## src/rtl/presc_updown_counter.sv

```systemverilog
//------------------------------------------------------------------------------
// presc_updown_counter
//   Up/down counter with a programmable clock-enable prescaler, load, clear,
//   wrap/saturate bounds, terminal-count pulse and sticky overflow flag.
// Revision: 1.0 - initial release
//------------------------------------------------------------------------------
`default_nettype none

module presc_updown_counter #(
   parameter int              WIDTH     = 7,
   parameter int              DIV_W     = 16,
   parameter logic [WIDTH-1:0] RESET_VAL = '0
) (
   input  logic             clk,
   input  logic             reset,
   input  logic [DIV_W-1:0] div_val,
   input  logic             clr,
   input  logic             write_en,
   input  logic [WIDTH-1:0] datain,
   input  logic             inc,
   input  logic             dec,
   input  logic             mode_sat,
   output logic [WIDTH-1:0] dout,
   output logic             tick,
   output logic             tc,
   output logic             ovf
);

   localparam logic [WIDTH-1:0] c_MAX  = {WIDTH{1'b1}};
   localparam logic [WIDTH-1:0] c_ZERO = {WIDTH{1'b0}};
   localparam logic [WIDTH-1:0] c_ONE  = {{(WIDTH-1){1'b0}}, 1'b1};
   localparam logic [DIV_W-1:0] c_PONE = {{(DIV_W-1){1'b0}}, 1'b1};

   logic [DIV_W-1:0] r_presc;
   logic [WIDTH-1:0] r_dout;
   logic             r_tc;
   logic             r_ovf;

   logic             w_tick;
   logic             w_step;
   logic             w_up;
   logic             w_at_max;
   logic             w_at_zero;
   logic             w_boundary;
   logic [WIDTH-1:0] w_next;

   // Using >= (not ==) lets a lowered divisor fire at once instead of
   // waiting for the prescaler to wrap through its full range.
   assign w_tick = (r_presc >= div_val);

   always_ff @(posedge clk) begin
      if (reset) begin
         r_presc <= '0;
      end else if (clr) begin
         r_presc <= '0;
      end else if (w_tick) begin
         r_presc <= '0;
      end else begin
         r_presc <= r_presc + c_PONE;
      end
   end

   assign w_step    = w_tick & (inc ^ dec);
   assign w_up      = inc;
   assign w_at_max  = (r_dout == c_MAX);
   assign w_at_zero = (r_dout == c_ZERO);

   // Boundary is flagged in both modes; only the resulting value differs.
   assign w_boundary = w_step & (w_up ? w_at_max : w_at_zero);

   always_comb begin
      w_next = r_dout;
      if (w_up) begin
         if (!w_at_max) begin
            w_next = r_dout + c_ONE;
         end else begin
            w_next = mode_sat ? c_MAX : c_ZERO;
         end
      end else begin
         if (!w_at_zero) begin
            w_next = r_dout - c_ONE;
         end else begin
            w_next = mode_sat ? c_ZERO : c_MAX;
         end
      end
   end

   always_ff @(posedge clk) begin
      if (reset) begin
         r_dout <= RESET_VAL;
         r_tc   <= 1'b0;
         r_ovf  <= 1'b0;
      end else if (clr) begin
         r_dout <= c_ZERO;
         r_tc   <= 1'b0;
         r_ovf  <= 1'b0;
      end else if (write_en) begin
         r_dout <= datain;
         r_tc   <= 1'b0;
      end else if (w_step) begin
         r_dout <= w_next;
         r_tc   <= w_boundary;
         r_ovf  <= r_ovf | w_boundary;
      end else begin
         r_tc   <= 1'b0;
      end
   end

   assign dout = r_dout;
   assign tick = w_tick;
   assign tc   = r_tc;
   assign ovf  = r_ovf;

endmodule

`default_nettype wire

```

## config.mk

```make
export PLATFORM = asap7
export DESIGN_NAME = presc_updown_counter
export DESIGN_NICKNAME = d
export VERILOG_FILES = /design/src/rtl/presc_updown_counter.sv
export SDC_FILE = /design/constraint.sdc
export NUM_CORES = 1
export LEC_CHECK = 0
export BUFFER_PORTS_ARGS = -buffer_cell BUFx2_ASAP7_75t_R
export CAP_MARGIN = 20
export CORE_UTILIZATION = 32
export CORNER = WC
export CTS_BUF_LIST = BUFx8_ASAP7_75t_R
export DETAILED_ROUTE_END_ITERATION = 10
export PLACE_DENSITY_LB_ADDON = 0.12
export SLEW_MARGIN = 20
export SYNTH_ARGS = -nofsm -noshare
export SYNTH_HDL_FRONTEND = slang
export SYNTH_SLANG_ARGS = --single-unit
```

## constraint.sdc

```tcl
# times in ps, capacitances in fF
create_clock -name clk -period 740 [get_ports clk]
set_input_delay 37 -clock clk [delete_from_list [all_inputs] [get_ports clk]]
set_output_delay 37 -clock clk [all_outputs]
set_load 2 [all_outputs]
```

==> metrics.yaml, run 1 <==
outcome: "finished, final reports clean"
finalClockSkew_ps: 3.46
synth_xor_xnor_area_share_pct: 8.66
timing.rr.start: "r_presc[2]$_SDFF_PP0_"
syn_inst: 224
hold_violations: 0
ys_ff_latch: 25
dieArea_sq_um: 128
hold_start: "datain[6]"
dp_hpwl_um: 449
clk_latency_ps: 66
path_class: "flop to flop"
hp-class: "input pin to flop"
die_y_um: 11.3
grt_pass1_vias: 2021
vias: 2050
endpoint_kind: "flop"
synth-compound-area-share_pct: 23.4
clk_transition_reported_paths_ps: 28
synth_ff_type: "DFFHQNx1"
synthAdderAreaFrac_pct: 0.945
cts_resized: 0
placed_cells: 319
cts.htree.levels: 1
synth.area.top_cells: "DFFHQNx1, NAND2x1, XNOR2x2"
p_leak_nw: 376
worstPathArrival_ps: 555
grt.overflow.total: 0
initial_core_util_pct: 32.6
cts_tree: "built"
whs_ps: 4.08
cp.required_ps: 787
grt_max_degree: 16
final_cells: 323
crit_fanout: 6
postCtsSetupBuffers: 0
grtUsageTotal_pct: 5.56
crit_buf_inv: 0
drtAntennaViolNets: 0
syn_nets: 254
nets: 286
slew_headroom_pct: 47.5
synth.distinct_cells: 38
synthArstFlopShare_pct: 0
port_buffers: 39
cts_buffers: 3
mostFrequentLayoutCell: "BUFx2"
path_cells: "OR5x2 -> OR4x2 -> OR4x1 -> OR2x2 -> NAND2x1 -> AND3x2"
antenna_cells: 0
post-route-util_pct: 37.8
layout-drive-gt1-share_pct: 38.8
holdBufCountCts: 0
power.total_mw: 0.0716
synth_top_area_share_pct: 26.2
synth_top_cell_by_area: "DFFHQNx1"
cap_violations: 0
core_area_sq_um: 85.3
dr.pass1.iters: 3
cpPeakStageDelay_ps: 109
grt_pass1_wl_um: 918
gp_congestion: 0.538
rsz0062_at_grt: "false"
cts_root_buf: "BUFx8"
vdd_drop_max_mv: 1.05
fin_crit_ps: 508
die-width_um: 11.3
cp-start-kind: "flop"
ys_warn_count: 1
fmax_ghz: 1.97
cp_top_family: "simple AND/OR/NAND/NOR gates"
crit_slowest_cell: "DFFHQNx1"
critPathLaunch: "r_presc[2]$_SDFF_PP0_"
period_share_pct: 68.7
post_drt_wl_per_cell_um: 1.72
drtIter0Drc: 30
synth_comb_area_leader: "simple AND/OR/NAND/NOR gates"
worst_slew_pin_slew_ps: 168
layout_common_cells: "BUFx2, DFFHQNx1, NAND2x1"
yosys.area_share.simple_pct: 34.8
drc: 0
finalMaxSlewViolations: 0
p_per_area_mw_per_mm2: 2220
drt-total-wl_um: 556
netlist_area_sq_um: 27.8
ys_seq_area_share_pct: 26.2
clockBufferDepth: 2
ios: 40
clkSinkCount: 25
fin_tns_setup_ps: 0
fp-row-count: 34
syn2layout_area_growth_pct: 15.9
setup_viol: 0
post_drt_via_cell_ratio: 6.35
synth.avg_cell_area_sq_um: 0.124
-- layer usage --
| metal | global-route usage [%] | wire, um | up-vias |
|---|---|---|---|
| M1 | - | - | 866 |
| M6 | 0 | 0 | 0 |
| M7 | 0 | 0 | - |
| M4 | 2.38 | 47 | 20 |
| M5 | 1.13 | 18 | 0 |
| M3 | 10.7 | 248 | 73 |
| M2 | 13.0 | 242 | 1091 |
-- sequential cells by signal, summed over array words and instances (netlist names) --
name	count
dout	7
ovf	1
r_presc	16
tc	1
-- worst register-to-register path, stage by stage, from the launching register on --
cell,delay [ps]
DFFHQNx1,109
OR5x2,107
OR4x2,89
OR4x1,79
OR2x2,47
NAND2x1,17
AND3x2,43
-- path summary, 6_finish.rpt --
| path | endpoint | slack [ps] | depth (start not counted) |
|---|---|---|---|
| max | r_presc[14]$_SDFF_PP0_ | 232 | 6 |
| min | dout[6]$_SDFFE_PP0P_ | 4 | 3 |
| max reg2reg | r_presc[14]$_SDFF_PP0_ | 232 | 6 |
| min reg2reg | ovf$_SDFFE_PP0P_ | 77 | 1 |
-- logic make-up (layout without fill, tap and decap cells) --
kind of cell | count (synthesis) | count (layout)
and+or+nand+nor | 103 | 103
AOI/OAI and AO/OA | 52 | 52
buffers and inverters | 27 | 58
DFF | 25 | 25
xor gates and xnor gates | 15 | 15
adders and majority gates | 2 | 2
-- cell usage after synthesis, types with 5 or more instances --
cell type and number:
AND2x2 8, AND3x1 15, AND4x1 7, AO21x1 12, AOI21x1 5, BUFx2 8
DFFHQNx1 25, INVx1 15, NAND2x1 23, NOR2x1 7, OA21x2 5, OAI21x1 7
OR2x2 8, OR3x1 15, OR4x1 8, XNOR2x2 11
-- power breakdown --
group / switching (mW) / total (mW) / leakage [nW] / internal, mW
registers: 0.00102 / 0.0332 / 63.9 / 0.0321
clock network: 0.0106 / 0.0220 / 11.3 / 0.0114
logic: 0.00792 / 0.0164 / 301 / 0.00818
-- through the flow --
stage / worst slack [ps] / area (sq um)
6_report: 232 / 32.2
5_1_grt: 219 / 32.2
4_1_cts: 233 / 32.2
3_5_place_dp: 232 / 31.6
3_3_place_gp: 235 / 31.6
2_1_floorplan: 249 / 27.8
-- layout make-up --
type	instances	area [sq um]
Fill cell	461	53.1
Sequential cell	25	7.29
Multi-Input combinational cell	172	18.8
Clock inverter	1	0.0875
Clock buffer	3	0.525
Tap cell	68	1.98
Inverter	15	0.656
Timing Repair Buffer	39	2.84
(Power assumes the default switching activity.)
==> inputs of run 2 (changes only) <==
- clock period: 740 -> 490 ps (I/O delays scaled with it)
==> run 2 against run 1 <==
Compared with the run above: cell area is 5.1% higher; largest power group unchanged; routed wire length is 2.5% higher; critical path type is now flop to output port; first-iteration DRC count is 27% higher; power is 51% higher; worst setup slack worse by 200 ps; sequential power is 50% higher; register-to-register slack worse by 200 ps; worst hold slack better by 15 ps; via count is 7.7% higher; cell count is 6.8% higher; clock power is 45% higher; combinational power is 60% higher.
==> metrics.yaml, run 2 (synthesis results as in run 1) <==
fin_crit_ps: 461
postCtsSetupBuffers: 0
slew_headroom_pct: 46.9
finalClockSkew_ps: 2.69
regMostFlops: "r_presc"
layout_common_cells: "BUFx2, DFFHQNx1, NAND2x1"
clk_latency_ps: 65
outcome: "finished, final reports clean"
cts_tree: "built"
hold_path_end: "dout[6]$_SDFFE_PP0P_"
layout-drive-gt1-share_pct: 43.7
hold_violations: 0
initial_core_util_pct: 32.6
mostFrequentLayoutCell: "BUFx2"
port_buffers: 39
grt.overflow.total: 0
grtUsageTotal_pct: 5.59
fin_tns_setup_ps: 0
rsz0062_at_grt: "false"
r2r_slack_ps: 33
m2_length_um: 246
post_drt_via_cell_ratio: 6.40
p_per_area_mw_per_mm2: 3190
multi_input_area_sq_um: 18.8
grt_pass1_vias: 2102
clk_transition_reported_paths_ps: 26
cap_violations: 0
worstPathArrival_ps: 437
vdd_drop_max_mv: 1.07
p_leak_nw: 408
drc: 0
drt-total-wl_um: 570
grt_max_degree: 16
dr_wl_m3_um: 253
period_share_pct: 94.1
gp_congestion: 0.530
syn2layout_area_growth_pct: 21.8
clockBufferDepth: 2
worst_slew_pin_slew_ps: 170
cts_root_buf: "BUFx8"
path_class: "flop to output port"
holdBufCountCts: 1
vias: 2208
cts_resized: 0
cp-start-kind: "flop"
drtIter0Drc: 38
die-width_um: 11.3
cp.required_ps: 466
dr.pass1.iters: 3
critPathLaunch: "r_presc[12]$_SDFF_PP0_"
fmax_ghz: 2.17
timing.rr.start: "r_presc[12]$_SDFF_PP0_"
largest_register_ffs: 16
hold_path_depth: 4
hp-class: "input pin to flop"
power.total_mw: 0.108
crit_fanout: 4
ios: 40
m4WireLength_um: 49
fill_cells: 481
ff_latch_area_sq_um: 7.29
dieArea_sq_um: 128
endpoint_kind: "output port"
drtAntennaViolNets: 0
antenna_cells: 0
dp_hpwl_um: 464
grt_pass1_wl_um: 921
finalMaxSlewViolations: 0
post_drt_wl_per_cell_um: 1.65
clkSinkCount: 25
r2r_cells: 6
setup_viol: 0
fp-row-count: 34
core_area_sq_um: 85.3
hold_start: "datain[6]"
highest-signal-layer: "M5"
cts.htree.levels: 1
cts_buffers: 3
nets: 308
die_y_um: 11.3
reg2reg_to: "dout[4]$_SDFFE_PP0P_"
-- run 2: stage by stage --
step                hold slack [ps]  setup WS [ps]  util, %  instance area, sq um  std cells
floorplan                      35.5          0.599        -                  27.8        224
finish                         19.2           28.8     39.7                  33.8        345
CTS                            18.9           27.2     39.7                  33.8        345
global placement               67.0           35.3     38.9                  33.2        340
detailed placement             66.4           33.2     38.9                  33.2        340
global route                   20.6           17.8     39.7                  33.8        345
-- run 2: how the worst max path moves through the flow --
stage | slack (ps) | endpoint | cells past startpoint
6_report | 29 | tick | 6
5_1_grt | 18 | tick | 6
4_1_cts | 27 | tick | 6
3_5_place_dp | 33 | dout[4]$_SDFFE_PP0P_ | 6
3_3_place_gp | 35 | dout[3]$_SDFFE_PP0P_ | 6
2_1_floorplan | 0.6 | r_presc[14]$_SDFF_PP0_ | 6
-- run 2: area by class of cell --
| class | count | area share (%) |
|---|---|---|
| repair buffers | 61 | 13.4 |
| multi-input cells | 172 | 55.6 |
| flip-flops and latches | 25 | 21.5 |
| inverters | 15 | 1.94 |
| clock buffers | 3 | 1.55 |
| clock inverters | 1 | 0.172 |
| well taps | 68 | 5.86 |
-- run 2: where the power goes --
part           switching [mW]  internal (mW)  leakage [nW]
Sequential            0.00112         0.0485          63.9
Clock                  0.0151         0.0168          10.6
Combinational          0.0127         0.0133           334
Total                  0.0289         0.0786           408
-- run 2: metal layers --
layer	up-vias	global-route usage, %
M3	101	10.6
M5	0	1.37
M2	1172	13.4
M6	0	0
M4	25	1.99
M7	-	0
M1	910	-
-- run 2: critical path: stages (launching register included) --
cell and delay, ps:
DFFHQNx1 99, XNOR2x2 66, OR4x1 60, BUFx2 39, NOR3x1 19, AO211x2 51
BUFx2 37
==> inputs of run 3 (changes only) <==
- GPL_TIMING_DRIVEN: unset -> 0
==> run 3 against run 2 <==
Compared with the run above: sequential share of layout area is 0.22 points lower; critical path depth is 2 higher; first-iteration DRC count is 29% lower; clock power is 1% lower.
==> metrics.yaml, run 3 (synthesis results as in run 1) <==
fin_tns_setup_ps: 0
hold_violations: 0
critPathLaunch: "r_presc[12]$_SDFF_PP0_"
drc: 0
cp.required_ps: 552
reg2reg_to: "r_presc[1]$_SDFF_PP0_"
setup_viol: 0
clk_latency_ps: 65
slew_headroom_pct: 69.9
dp_hpwl_um: 447
fill_cells: 466
syn2layout_area_growth_pct: 23.1
drt-total-wl_um: 583
cp-start-kind: "flop"
r2r_cells: 8
finalMaxSlewViolations: 0
cts_buffers: 3
die-width_um: 11.3
layout-drive-gt1-share_pct: 44.1
busiest_layer: "M2"
clk_transition_reported_paths_ps: 26
regMostFlops: "r_presc"
fin_crit_ps: 474
timing.rr.start: "r_presc[12]$_SDFF_PP0_"
cts_tree: "built"
power.total_mw: 0.108
grt_max_degree: 14
nets: 312
ios: 40
grt_pass1_wl_um: 959
post-route-util_pct: 40.1
dr.pass1.iters: 2
drtIter0Drc: 27
post_drt_wl_per_cell_um: 1.67
use_m3_pct: 11.2
cts_resized: 0
design_area_sq_um: 34.2
p_per_area_mw_per_mm2: 3150
largest_register_ffs: 16
endpoint_kind: "flop"
fmax_ghz: 2.11
outcome: "finished, final reports clean"
die_y_um: 11.3
fp-row-count: 34
hp-class: "input pin to flop"
core_area_sq_um: 85.3
rsz0062_at_grt: "false"
use_m2_pct: 13.5
grtUsageTotal_pct: 5.77
gp_congestion: 0.555
worst_slew_pin_slew_ps: 96.2
cts_root_buf: "BUFx8"
cts.htree.levels: 1
clockBufferDepth: 2
period_share_pct: 96.8
initial_core_util_pct: 32.6
critPathCapture: "r_presc[1]$_SDFF_PP0_"
vias: 2198
placed_area_sq_um: 32.5
post_drt_via_cell_ratio: 6.30
antenna_cells: 0
grt_pass1_vias: 2147
dieArea_sq_um: 128
crit_fanout: 10
port_buffers: 37
path_class: "flop to flop"
finalClockSkew_ps: 3.20
vdd_drop_max_mv: 1.26
cap_violations: 0
grt.overflow.total: 0
p_leak_nw: 415
clkSinkCount: 25
gr-usage-m4_pct: 2.12
hold_path_depth: 4
worstPathArrival_ps: 537
layout_common_cells: "BUFx2, DFFHQNx1, NAND2x1"
mostFrequentLayoutCell: "BUFx2"
r2r_slack_ps: 16
drtAntennaViolNets: 0
## run 3: power by group
group	switching (mW)	total [mW]	internal, mW	leakage [nW]
registers	0.000548	0.0491	0.0485	63.9
logic	0.0133	0.0270	0.0134	341
clock network	0.0148	0.0315	0.0167	10.3
total	0.0286	0.108	0.0786	415
## run 3: per-layer routing
metal  wire [um]  share of wire (%)  vias to the layer above
M1             -                  -                      918
M7             0                  0                        -
M5            21                3.6                        0
M6             0                  0                        0
M3           268                 46                       88
M4            42                7.2                       23
M2           252                 43                     1169
## run 3: critical path, cell delays in order, from the launching register on
cell and delay, ps:
DFFHQNx1 95, XNOR2x2 64, OR4x1 71, BUFx2 40, AOI21x1 19, AO211x2 46, NOR2x1 44, BUFx4f 53
AND2x2 35
## run 3: worst min path at each step
stage                     startpoint                    to  slack, ps
after floorplan            datain[6]  dout[6]$_SDFFE_PP0P_         35
after global placement     datain[6]  dout[6]$_SDFFE_PP0P_         66
after detailed placement   datain[6]  dout[6]$_SDFFE_PP0P_         68
after CTS                  datain[6]  dout[6]$_SDFFE_PP0P_         21
after global routing       datain[6]  dout[6]$_SDFFE_PP0P_         23
final                      datain[6]  dout[6]$_SDFFE_PP0P_         21
## run 3: final cells by class
type | count | area (sq um) | area share, %
plain buffers | 11 | 0.933 | 2.73
clock buffers | 3 | 0.525 | 1.54
clock inverters | 1 | 0.0437 | 0.128
inverters | 15 | 0.656 | 1.92
multi-input cells | 172 | 18.8 | 55.0
flip-flops and latches | 25 | 7.29 | 21.3
well taps | 68 | 1.98 | 5.80
repair buffers | 54 | 3.95 | 11.6
## run 3: repair_timing
item | in CTS | in global routing
endpoints found under the hold margin | 1 | 0
endpoints found under the setup margin | 6 | 7
pin swaps | 0 | 3
hold buffers | 1 | 0
setup buffers | 7 | 9
## run 3: metrics by stage
step	std cells	hold slack [ps]	setup WS, ps
global route	349	22.7	1.80
floorplan	224	35.5	0.599
detailed placement	329	67.6	-25.7
finish	349	20.5	15.8
CTS	341	20.6	2.69
global placement	329	66.1	-23.7
